<file path="src/rtl/priority_resolver_isr.sv">
// 8259A-style priority resolver: ranks masked requests against the In-Service Register,
// runs the two-pulse INTA handshake and applies specific/non-specific/automatic EOI.
module priority_resolver_isr #(
  parameter logic [2:0] RESET_LOWEST = 3'd7,
  parameter logic [2:0] SPURIOUS_LVL = 3'd7
) (
  input  logic       clk,
  input  logic       rst_n,
  input  logic [7:0] irq,
  input  logic [4:0] vectorBase,
  input  logic       aeoiMode,
  input  logic       rotateOnEoi,
  input  logic       eoiValid,
  input  logic       eoiSpecific,
  input  logic [2:0] eoiLevel,
  input  logic       inta_n,
  output logic       intOut,
  output logic [7:0] clrIrr,
  output logic [7:0] isr,
  output logic [7:0] vectorOut,
  output logic       vectorValid
);

  typedef enum logic [1:0] {StIdle, StAck1, StAck2} state_e;

  state_e     state_q;
  logic [2:0] lowest_q;
  logic [2:0] level_q;
  logic       spurious_q;
  logic       inta_prev_q;

  logic       inta_fall, inta_rise;
  logic       irq_any, isr_any, qualifies;
  logic [2:0] win, isr_top, win_rank, isr_rank;
  logic [7:0] win_onehot, level_onehot;
  logic [7:0] isr_eoi;
  logic [2:0] lowest_eoi;

  // Level holding priority rank r when lowest_q is the lowest-priority level.
  function automatic logic [2:0] level_at(input logic [2:0] low, input int r);
    return low + 3'(r) + 3'd1;
  endfunction

  assign inta_fall    = inta_prev_q & ~inta_n;
  assign inta_rise    = ~inta_prev_q & inta_n;
  assign win_onehot   = 8'b1 << win;
  assign level_onehot = 8'b1 << level_q;

  always_comb begin
    irq_any = 1'b0;
    win     = 3'd0;
    isr_any = 1'b0;
    isr_top = 3'd0;
    // Walk from lowest to highest rank so the last hit is the highest-ranked bit.
    for (int r = 7; r >= 0; r--) begin
      if (irq[level_at(lowest_q, r)]) begin
        irq_any = 1'b1;
        win     = level_at(lowest_q, r);
      end
      if (isr[level_at(lowest_q, r)]) begin
        isr_any = 1'b1;
        isr_top = level_at(lowest_q, r);
      end
    end
    win_rank  = win - lowest_q - 3'd1;
    isr_rank  = isr_top - lowest_q - 3'd1;
    qualifies = irq_any & (~isr_any | (win_rank < isr_rank));
  end

  // EOI effect on the pre-cycle ISR/pointer; the FSM may override it below.
  always_comb begin
    isr_eoi    = isr;
    lowest_eoi = lowest_q;
    if (eoiValid) begin
      if (eoiSpecific) begin
        isr_eoi[eoiLevel] = 1'b0;
        if (rotateOnEoi) lowest_eoi = eoiLevel;
      end else if (isr_any) begin
        isr_eoi[isr_top] = 1'b0;
        if (rotateOnEoi) lowest_eoi = isr_top;
      end
    end
  end

  always_ff @(posedge clk or negedge rst_n) begin
    if (!rst_n) begin
      state_q     <= StIdle;
      lowest_q    <= RESET_LOWEST;
      level_q     <= 3'd0;
      spurious_q  <= 1'b0;
      inta_prev_q <= 1'b1;
      intOut      <= 1'b0;
      clrIrr      <= 8'd0;
      isr         <= 8'd0;
      vectorOut   <= 8'd0;
      vectorValid <= 1'b0;
    end else begin
      inta_prev_q <= inta_n;
      clrIrr      <= 8'd0;
      isr         <= isr_eoi;
      lowest_q    <= lowest_eoi;
      unique case (state_q)
        StIdle: begin
          intOut <= qualifies;
          if (inta_fall && intOut) begin
            intOut  <= 1'b0;
            state_q <= StAck1;
            if (qualifies) begin
              isr        <= isr_eoi | win_onehot;
              clrIrr     <= win_onehot;
              level_q    <= win;
              spurious_q <= 1'b0;
            end else begin
              level_q    <= SPURIOUS_LVL;
              spurious_q <= 1'b1;
            end
          end
        end
        StAck1: begin
          intOut <= 1'b0;
          if (inta_fall) begin
            vectorOut   <= {vectorBase, level_q};
            vectorValid <= 1'b1;
            state_q     <= StAck2;
          end
        end
        StAck2: begin
          intOut <= 1'b0;
          if (inta_rise) begin
            vectorValid <= 1'b0;
            state_q     <= StIdle;
            if (aeoiMode && !spurious_q) begin
              isr <= isr_eoi & ~level_onehot;
              if (rotateOnEoi) lowest_q <= level_q;
            end
          end
        end
        default: state_q <= StIdle;
      endcase
    end
  end

endmodule

</file>
<file path="config.mk">
export PLATFORM = asap7
export DESIGN_NAME = priority_resolver_isr
export DESIGN_NICKNAME = d
export VERILOG_FILES = /design/src/rtl/priority_resolver_isr.sv
export SDC_FILE = /design/constraint.sdc
export NUM_CORES = 1
export LEC_CHECK = 0
export BUFFER_PORTS_ARGS = -buffer_cell BUFx2_ASAP7_75t_R
export CAP_MARGIN = 30
export CORE_UTILIZATION = 40
export CORNER = TC
export DETAILED_ROUTE_END_ITERATION = 7
export PLACE_DENSITY = 0.65
export SLEW_MARGIN = 25
export SYNTH_ARGS = -nofsm -noshare
export SYNTH_HDL_FRONTEND = slang
export SYNTH_SLANG_ARGS = --single-unit
</file>
<file path="constraint.sdc">
# times in ps, capacitances in fF
create_clock -name clk -period 900 [get_ports clk]
set_input_delay 45 -clock clk [delete_from_list [all_inputs] [get_ports clk]]
set_output_delay 45 -clock clk [all_outputs]
set_load 2 [all_outputs]
</file>
==> flow_summary_export.csv, run 1 <==
group,metric,value,unit
cts,insertion_delay,55,ps
place,dpl-instance-area,64.3,um^2
setup_path,cp-start-kind,"flip-flop",
cts,cts-buffers-inserted,5,
floorplan,start_util,41.0,%
setup_path,r2r-start,"lowest_q[0]$_DFF_PN1_",
cts,tritoncts,"built",
logic_synthesis,synth_top_area_share,23.3,%
floorplan,die_area,199,um^2
place,dp_slack,111,ps
logic_synthesis,synth_cells,495,
setup_path,crit_required,936,ps
timing,relSlewSlack,46.3,%
cts,cts_setup_buffers,0,
timing,report.final.hold_viol_count,0,
floorplan,rows,44,
finish,nets,590,
logic_synthesis,syn-cell-area,58.7,um^2
setup_path,critical_path.endpoint_type,"flip-flop",
routing,ant_nets,0,
floorplan,fp.dieW,14.1,um
timing,worst_slack,101,ps
global_routing,grt_pass1_vias,4484,
place,dp_hpwl,1060,um
logic_synthesis,syn_avg_cell_area,0.118,um^2
logic_synthesis,ys_ff_latch,36,
global_routing,grt_max_degree,49,
routing,first_iter_violations,134,
global_routing,top_usage_layer,"M2",
setup_path,cp_cell_sequence,"BUFx6f -> OA211x2 -> OR3x1 -> AND2x2 -> OR5x1 -> OA211x2 -> AO221x1 -> AOI21x1 -> FAx1 -> XOR2x2 -> OR5x1 -> AND4x1 -> OA211x2 -> OA21x2 -> OAI22x1 -> AO32x1",
routing,post_drt_wl_per_cell,2.05,um
cts,path_clk_slew,22,ps
finish,drive_above_1_share,35.0,%
min_path,hold_class,"primary input to flip-flop",
cts,postCtsHoldBufs,1,
logic_synthesis,yosys_warnings,1,
setup_path,critPathTopFamily,"compound AO/OA/AOI/OAI gates",
setup_path,path_common_cell,"OA211x2",
finish,layout-area-overhead-vs-synth,11.3,%
setup_path,critical_path_class,"flip-flop to flip-flop",
timing,setup_viol,0,
flow_run,maxCapViolCount,0,
global_routing,overflow,0,
logic_synthesis,yosysUniqueCellTypes,45,
global_routing,track_usage,8.24,%
setup_path,cp.arrival,835,ps
timing,fmax,1250,MHz
timing,tightest_slew,172,ps
floorplan,die_h,14.1,um
setup_path,crit_path_start,"lowest_q[0]$_DFF_PN1_",
logic_synthesis,yosysTopAreaCell,"DFFASRHQNx1",
cts,clockBufferDepth,2,
timing,fin_skew,3.49,ps
place,io_buffer_count,48,
outcome,status,"complete, no violations",
finish,num_antenna_cells,0,
timing,period_share,88.8,%
global_routing,m2_usage,19.4,%
logic_synthesis,synth_most_common_cell,"INVx1",
cts,clockRootBuffer,"BUFx4",
routing,wl,1340,um
logic_synthesis,synth_ff_type,"DFFASRHQNx1",
cts,cts_sinks,36,
timing,min_period,799,ps
setup_path,crit_buf_inv,1,
finish,final_area,65.3,um^2
logic_synthesis,synth_area_leaders,"DFFASRHQNx1, OA211x2, OR3x1, AND2x2, INVx1",
setup_path,cp_slowest_cell,"DFFASRHQNx1",
logic_synthesis,ys_seq_area_share,23.3,%
routing,drt_pass1_iterations,4,
place,place.gp.congestion,0.569,
global_routing,grt_pass1_wl,2150,um
cts,htreeDepth,2,
floorplan,fp.coreArea,143,um^2
timing,setup_tns,0,ps
floorplan,io_pins,49,
min_path,worstHoldStart,"inta_n",
global_routing,use_m4,1.40,%
cts,cts-resized-gates,0,
setup_path,slowest_delay,116,ps
finish,nFillCells,777,
routing,vias,4794,
routing,viasPerCell,7.34,
timing,maxSlewViolCount,0,
timing,rsz0062_at_grt,"no",
routing,drc,0,
setup_path,cp_max_fo,48,
logic_synthesis,ys_top_cells_by_count,"INVx1, OA211x2, OR3x1",
logic_synthesis,async_flop_share,100,%
global_routing,use_m3,17.6,%
[state kept, by name, summed over array words and instances, names as in the netlist]
signal       cells
clrIrr           8
isr              8
vectorOut        8
level_q          3
lowest_q         3
state_q          2
intOut           1
inta_prev_q      1
spurious_q       1
vectorValid      1
[cell type report]
type                       count  area (um^2)  area share [%]
tap                           88         2.57            3.93
inverter                      59         2.60            3.98
sequential                    36         13.6            20.9
timing repair buffer          53         3.98            6.10
clock buffer                   7        0.860            1.32
tie                           36         1.57            2.41
multi-input combinational    374         40.1            61.4
[metal layers]
metal / part of all wire, % / wire length (um) / up-vias
M6: 0 / 0 / 0
M4: 7.9 / 106 / 24
M2: 39 / 523 / 2616
M3: 51 / 687 / 260
M5: 1.7 / 23 / 0
M1: - / - / 1894
M7: 0 / 0 / -
[path summary, 6_finish.rpt]
check | end | slack (ps) | cells after the start
setup / recovery | intOut$_DFFE_PN0P_ | 101 | 16
hold / removal | inta_prev_q$_DFF_PN1_ | 14 | 2
setup reg to reg | intOut$_DFFE_PN0P_ | 101 | 16
hold reg to reg | vectorValid$_DFFE_PN0P_ | 57 | 1
max in group asynchronous | lowest_q[0]$_DFF_PN1_ | 803 | 1
min in group asynchronous | clrIrr[0]$_DFF_PN0_ | 16 | 1
[cell families (layout without fill, tap and decap cells)]
kind of cell | count (synthesis) | after routing | synth area share [%]
adders and majority gates | 2 | 2 | 0.696
AOI/OAI and AO/OA | 162 | 162 | 32.7
xor gates and xnor gates | 11 | 11 | 3.03
other | 1 | 36 | 0.0746
buffers and inverters | 84 | 119 | 8.38
and+or+nand+nor | 199 | 199 | 31.9
DFF | 36 | 36 | 23.3
[layout by cell type, fill, tap and decap left out, types with 4 or more instances in the layout]
cell / synthesis / final
AND2x2: 36 / 36
AND3x1: 21 / 21
AND4x1: 11 / 11
AO21x1: 25 / 25
AO21x2: 4 / 4
AO22x1: 6 / 6
AO32x1: 11 / 11
AOI211x1: 8 / 8
AOI21x1: 14 / 14
AOI22x1: 5 / 5
BUFx2: 19 / 49
BUFx4: 0 / 5
DFFASRHQNx1: 36 / 36
INVx1: 58 / 58
NAND2x1: 29 / 29
NAND2x2: 4 / 4
NOR2x1: 23 / 23
NOR3x1: 5 / 5
OA211x2: 46 / 46
OA21x2: 20 / 20
OAI21x1: 12 / 12
OR2x2: 9 / 9
OR3x1: 42 / 42
OR4x1: 9 / 9
TIEHIx1: 1 / 36
XNOR2x2: 7 / 7
[through the flow]
stage                     hold WS (ps)  cells  util (%)
after floorplan                   18.3    530         -
after global routing              12.7    653      45.6
final                             14.0    653      45.6
after global placement            57.1    645      45.0
after detailed placement          57.9    645      45.0
after CTS                         13.4    653      45.6
Power of run 1 is not shown: default switching activity piles up to over one toggle a cycle in this logic, so the estimate is an artifact.
==> inputs of run 2 (changes only) <==
--- a/config.mk
+++ b/config.mk
@@ -11,6 +11,7 @@
 export CORNER = TC
 export DETAILED_ROUTE_END_ITERATION = 7
 export PLACE_DENSITY = 0.65
+export REMOVE_ABC_BUFFERS = 1
 export SLEW_MARGIN = 25
 export SYNTH_ARGS = -nofsm -noshare
 export SYNTH_HDL_FRONTEND = slang
==> run 2 against run 1 <==
  * First-iteration DRC count unchanged
  * Die area unchanged
  * Non-clock buffer count grew 2
  * Global-route usage decreased by 0.084 points
  * Critical path depth stayed put
  * Register-to-register slack got worse by 2 ps
  * Sequential share of layout area shrank 0.056 points
==> flow_summary_export.csv, run 2 (synthesis gave the netlist of run 1 again) <==
group,metric,value,unit
place,dp_slack,104,ps
cts,cts_sinks,36,
place,dpl-instance-area,64.5,um^2
timing,whs,13.8,ps
timing,report.final.hold_viol_count,0,
cts,insertion_delay,56,ps
timing,period_share,89.1,%
min_path,hold_class,"primary input to asynchronous set/reset pin",
global_routing,grt_max_degree,41,
floorplan,rows,44,
routing,drt_pass1_iterations,4,
finish,multiInputGateArea,40.1,um^2
finish,final_common_cell,"INVx1",
outcome,status,"complete, no violations",
finish,final_cell_mix,"INVx1, BUFx2, OA211x2, OR3x1",
place,io_buffer_count,48,
finish,drive_above_1_share,35.4,%
finish,nFillCells,779,
routing,drc,0,
cts,tritoncts,"built",
setup_path,timing.rr.end,"intOut$_DFFE_PN0P_",
flow_run,maxCapViolCount,0,
finish,final_area,65.4,um^2
timing,maxSlewViolCount,0,
place,place.gp.congestion,0.615,
setup_path,cp_slowest_cell,"DFFASRHQNx1",
floorplan,io_pins,49,
setup_path,cp_cell_sequence,"INVx2 -> OA211x2 -> OR3x1 -> AND2x2 -> OR5x1 -> OA211x2 -> AO221x1 -> AOI21x1 -> FAx1 -> XOR2x2 -> OR5x1 -> AND4x1 -> OA211x2 -> OA21x2 -> OAI22x1 -> AO32x1",
timing,worst_slack,98.2,ps
cts,path_clk_slew,24,ps
finish,seq_area,13.6,um^2
cts,htreeDepth,2,
setup_path,r2r-start,"lowest_q[1]$_DFF_PN1_",
global_routing,overflow,0,
setup_path,critPathTopFamily,"compound AO/OA/AOI/OAI gates",
routing,first_iter_violations,134,
setup_path,cp.arrival,838,ps
timing,setup_viol,0,
cts,cts-resized-gates,0,
setup_path,crit_required,937,ps
place,dp_hpwl,1050,um
cts,cts_setup_buffers,0,
cts,clockRootBuffer,"BUFx4",
finish,nets,592,
setup_path,slowest_delay,107,ps
floorplan,die_h,14.1,um
floorplan,fp.dieW,14.1,um
timing,fin_skew,4.69,ps
finish,layout-area-overhead-vs-synth,11.6,%
routing,ant_nets,0,
routing,vias,4903,
setup_path,critical_path.endpoint_type,"flip-flop",
finish,num_antenna_cells,0,
timing,rsz0062_at_grt,"no",
setup_path,critical_path_class,"flip-flop to flip-flop",
setup_path,cp_max_fo,26,
floorplan,fp.coreArea,143,um^2
global_routing,grt_pass1_vias,4363,
setup_path,r2r_cells,16,
routing,wl,1320,um
floorplan,start_util,41.0,%
floorplan,die_area,199,um^2
cts,cts-buffers-inserted,5,
finish,fin_cells,656,
finish,reg_top3,"clrIrr (8), isr (8), vectorOut (8)",
setup_path,crit_buf_inv,1,
routing,viasPerCell,7.47,
setup_path,r2r_slack,98,ps
cts,clockBufferDepth,2,
timing,relSlewSlack,48.1,%
global_routing,grt_pass1_wl,2130,um
routing,post_drt_wl_per_cell,2.01,um
timing,min_period,802,ps
setup_path,path_common_cell,"OA211x2",
setup_path,cp-start-kind,"flip-flop",
timing,tightest_slew,166,ps
global_routing,track_usage,8.15,%
timing,fmax,1250,MHz
place,place_inst,647,
run 2: area by class of cell:
cell class / count / area share [%]
Multi-Input combinational cell: 374 / 61.2
Sequential cell: 36 / 20.9
Timing Repair Buffer: 55 / 6.35
Inverter: 59 / 3.97
Tap cell: 88 / 3.92
Tie cell: 36 / 2.41
Clock buffer: 7 / 1.20
Clock inverter: 1 / 0.111
run 2: worst max path at each step:
| stage | start | to | depth (start not counted) |
|---|---|---|---|
| 6_report | lowest_q[1]$_DFF_PN1_ | intOut$_DFFE_PN0P_ | 16 |
| 5_1_grt | lowest_q[1]$_DFF_PN1_ | intOut$_DFFE_PN0P_ | 16 |
| 4_1_cts | lowest_q[1]$_DFF_PN1_ | intOut$_DFFE_PN0P_ | 16 |
| 3_5_place_dp | lowest_q[1]$_DFF_PN1_ | intOut$_DFFE_PN0P_ | 16 |
| 3_3_place_gp | lowest_q[1]$_DFF_PN1_ | intOut$_DFFE_PN0P_ | 16 |
| 2_1_floorplan | lowest_q[0]$_DFF_PN1_ | intOut$_DFFE_PN0P_ | 13 |
run 2: through the flow:
stage | setup TNS (ps) | utilization, %
after detailed placement | 0 | 45.1
after global placement | 0 | 45.1
after CTS | 0 | 45.8
after floorplan | -195 | -
final | 0 | 45.8
after global routing | 0 | 45.8
run 2: timing repair:
| item | in CTS | in global routing |
|---|---|---|
| hold buffers | 1 | 0 |
| endpoints found under the setup margin | 0 | 0 |
| hold endpoints to repair | 1 | 0 |
run 2: metal layers:
layer | global-route usage [%] | wire [um]
M6 | 0 | 0
M2 | 19.5 | 508
M7 | 0 | 0
M4 | 1.56 | 128
M5 | 1.27 | 19
M3 | 16.9 | 664
Power of run 2 is left out for the same reason.
==> inputs of run 3 (changes only) <==
--- a/config.mk
+++ b/config.mk
@@ -5,6 +5,7 @@
 export SDC_FILE = /design/constraint.sdc
 export NUM_CORES = 1
 export LEC_CHECK = 0
+export ABC_AREA = 1
 export BUFFER_PORTS_ARGS = -buffer_cell BUFx2_ASAP7_75t_R
 export CAP_MARGIN = 30
 export CORE_UTILIZATION = 40
==> run 3 against run 2 <==
  * Design area is 4.5% higher
  * Non-clock buffer count decreased by 4
  * Die area increased by 4.1%
  * Cell count is 13% higher
  * Register-to-register slack gained 34 ps
  * Critical path depth increased by 7
  * Worst setup slack better by 34 ps
  * First-iteration DRC count shrank 27%
  * Sequential share of layout area down 0.89 points
  * Global-route usage shrank 0.056 points
  * Clock skew increased by 0.15 ps
  * Critical path type unchanged
  * Largest cell class unchanged
==> flow_summary_export.csv, run 3 <==
group,metric,value,unit
outcome,status,"complete, no violations",
setup_path,cp_max_fo,20,
flow_run,maxCapViolCount,0,
timing,setup_viol,0,
logic_synthesis,yosysTopAreaCell,"DFFASRHQNx1",
place,place.gp.congestion,0.600,
routing,drc,0,
finish,layout-area-overhead-vs-synth,11.2,%
logic_synthesis,yosysUniqueCellTypes,31,
timing,rsz0062_at_grt,"no",
logic_synthesis,synth_top_area_share,22.2,%
cts,insertion_delay,57,ps
finish,final_area,68.4,um^2
routing,vias,4943,
cts,htreeDepth,2,
logic_synthesis,yosys_warnings,1,
finish,nFillCells,825,
global_routing,grt_max_degree,37,
place,place_inst,729,
routing,post_drt_wl_per_cell,1.85,um
routing,viasPerCell,6.70,
timing,fin_skew,4.85,ps
timing,min_period,768,ps
floorplan,start_util,40.9,%
place,dp_hpwl,1130,um
logic_synthesis,synth_most_common_cell,"INVx1",
place,dpl-instance-area,67.4,um^2
floorplan,io_pins,49,
global_routing,grt_pass1_wl,2220,um
routing,drt_pass1_iterations,4,
routing,wl,1370,um
global_routing,track_usage,8.10,%
finish,final_cell_mix,"INVx1, NOR2x1, OAI21x1, AOI21x1, BUFx2",
setup_path,crit_required,948,ps
logic_synthesis,synth_area_leaders,"DFFASRHQNx1, OAI21x1, NOR2x1, AOI21x1, INVx1",
timing,report.final.hold_viol_count,0,
floorplan,fp.coreArea,150,um^2
finish,final_common_cell,"INVx1",
floorplan,rows,45,
cts,cts-buffers-inserted,5,
logic_synthesis,async_flop_share,100,%
timing,period_share,85.3,%
cts,tritoncts,"built",
floorplan,die_area,207,um^2
routing,ant_nets,0,
logic_synthesis,synth_ff_type,"DFFASRHQNx1",
cts,path_clk_slew,24,ps
floorplan,die_h,14.4,um
logic_synthesis,syn-cell-area,61.5,um^2
finish,num_antenna_cells,0,
global_routing,overflow,0,
logic_synthesis,ys_seq_area_share,22.2,%
timing,fmax,1300,MHz
timing,setup_tns,0,ps
timing,tightest_slew,177,ps
logic_synthesis,syn_avg_cell_area,0.108,um^2
min_path,hold_class,"primary input to flip-flop",
setup_path,cp.arrival,816,ps
setup_path,critical_path_class,"flip-flop to flip-flop",
finish,reg_top3,"clrIrr (8), isr (8), vectorOut (8)",
routing,first_iter_violations,98,
floorplan,fp.dieW,14.4,um
logic_synthesis,synth_cells,571,
cts,cts-resized-gates,0,
finish,fin_cells,738,
place,io_buffer_count,48,
timing,relSlewSlack,44.8,%
timing,maxSlewViolCount,0,
setup_path,cp-start-kind,"flip-flop",
setup_path,critical_path.endpoint_type,"flip-flop",
cts,clockRootBuffer,"BUFx4",
finish,nets,672,
cts,cts_setup_buffers,0,
cts,cts_sinks,36,
cts,postCtsHoldBufs,1,
logic_synthesis,ys_ff_latch,36,
global_routing,grt_pass1_vias,4676,
logic_synthesis,ys_top_cells_by_count,"INVx1, NOR2x1, OAI21x1",
finish,drive_above_1_share,18.2,%
cts,clockBufferDepth,2,
-- run 3: logic make-up after synthesis --
group                    synth area share [%]
AO/OA/AOI/OAI                            35.3
AND/OR/NAND/NOR                          28.3
XOR/XNOR                                 2.09
buffers and inverters                    11.3
flip-flops                               22.2
adder cells (fa/ha/maj)                 0.664
other                                  0.0711
-- run 3: final cells by class --
class                           instances  area (um^2)  share of cell area, %
Tap cell                               90         2.62                   3.84
Clock inverter                          1       0.0729                  0.107
Multi-Input combinational cell        402         40.8                   59.7
Inverter                              115         5.10                   7.46
Tie cell                               36         1.57                   2.30
Timing Repair Buffer                   51         3.75                   5.48
Clock buffer                            7        0.787                   1.15
Sequential cell                        36         13.6                   20.0
-- run 3: final timing paths --
path / from / to / slack (ps) / cells after the start
worst max-delay path: lowest_q[0]$_DFF_PN1_ / clrIrr[2]$_DFF_PN0_ / 132 / 23
max in group asynchronous: rst_n / lowest_q[2]$_DFF_PN1_ / 802 / 1
worst min register to register: vectorValid$_DFFE_PN0P_ / vectorValid$_DFFE_PN0P_ / 70 / 2
worst min-delay path: vectorBase[3] / vectorOut[6]$_DFFE_PN0P_ / 8 / 2
min in group asynchronous: rst_n / clrIrr[4]$_DFF_PN0_ / 10 / 1
worst max register to register: lowest_q[0]$_DFF_PN1_ / clrIrr[2]$_DFF_PN0_ / 132 / 23
-- run 3: per-layer routing --
metal | share of wire (%) | up-vias | global-route usage [%] | wire length [um]
M7 | 0 | - | 0 | 0
M3 | 51 | 272 | 17.4 | 704
M5 | 2.3 | 0 | 1.48 | 31
M1 | - | 1935 | - | -
M2 | 38 | 2690 | 18.9 | 518
M6 | 0 | 0 | 0 | 0
M4 | 8.3 | 46 | 1.23 | 113
-- run 3: worst max-delay path: stages, from the launching register on --
cell         delay [ps]
DFFASRHQNx1         133
INVx2                86
AND2x2               48
OAI21x1              19
INVx1                11
OA21x2               24
INVx1                10
AND2x2               28
INVx1                16
AO21x1               26
AOI21x1              13
INVx1                10
AOI21x1              25
INVx1                33
FAx1                 72
AND2x2               37
INVx1                11
OAI21x1              13
OAI21x1              21
INVx2                10
NAND2x1              14
AOI21x1              32
NAND2x2              42
NOR2x1               17
-- run 3: metrics by stage --
step | utilization, % | hold slack [ps] | worst slack (ps)
3_5_place_dp | 44.9 | 55.9 | 143
4_1_cts | 45.5 | 7.06 | 137
2_1_floorplan | - | 18.3 | 124
6_report | 45.5 | 8.18 | 132
5_1_grt | 45.5 | 4.66 | 105
3_3_place_gp | 44.9 | 55.7 | 158
Power of run 3 is left out for the same reason.
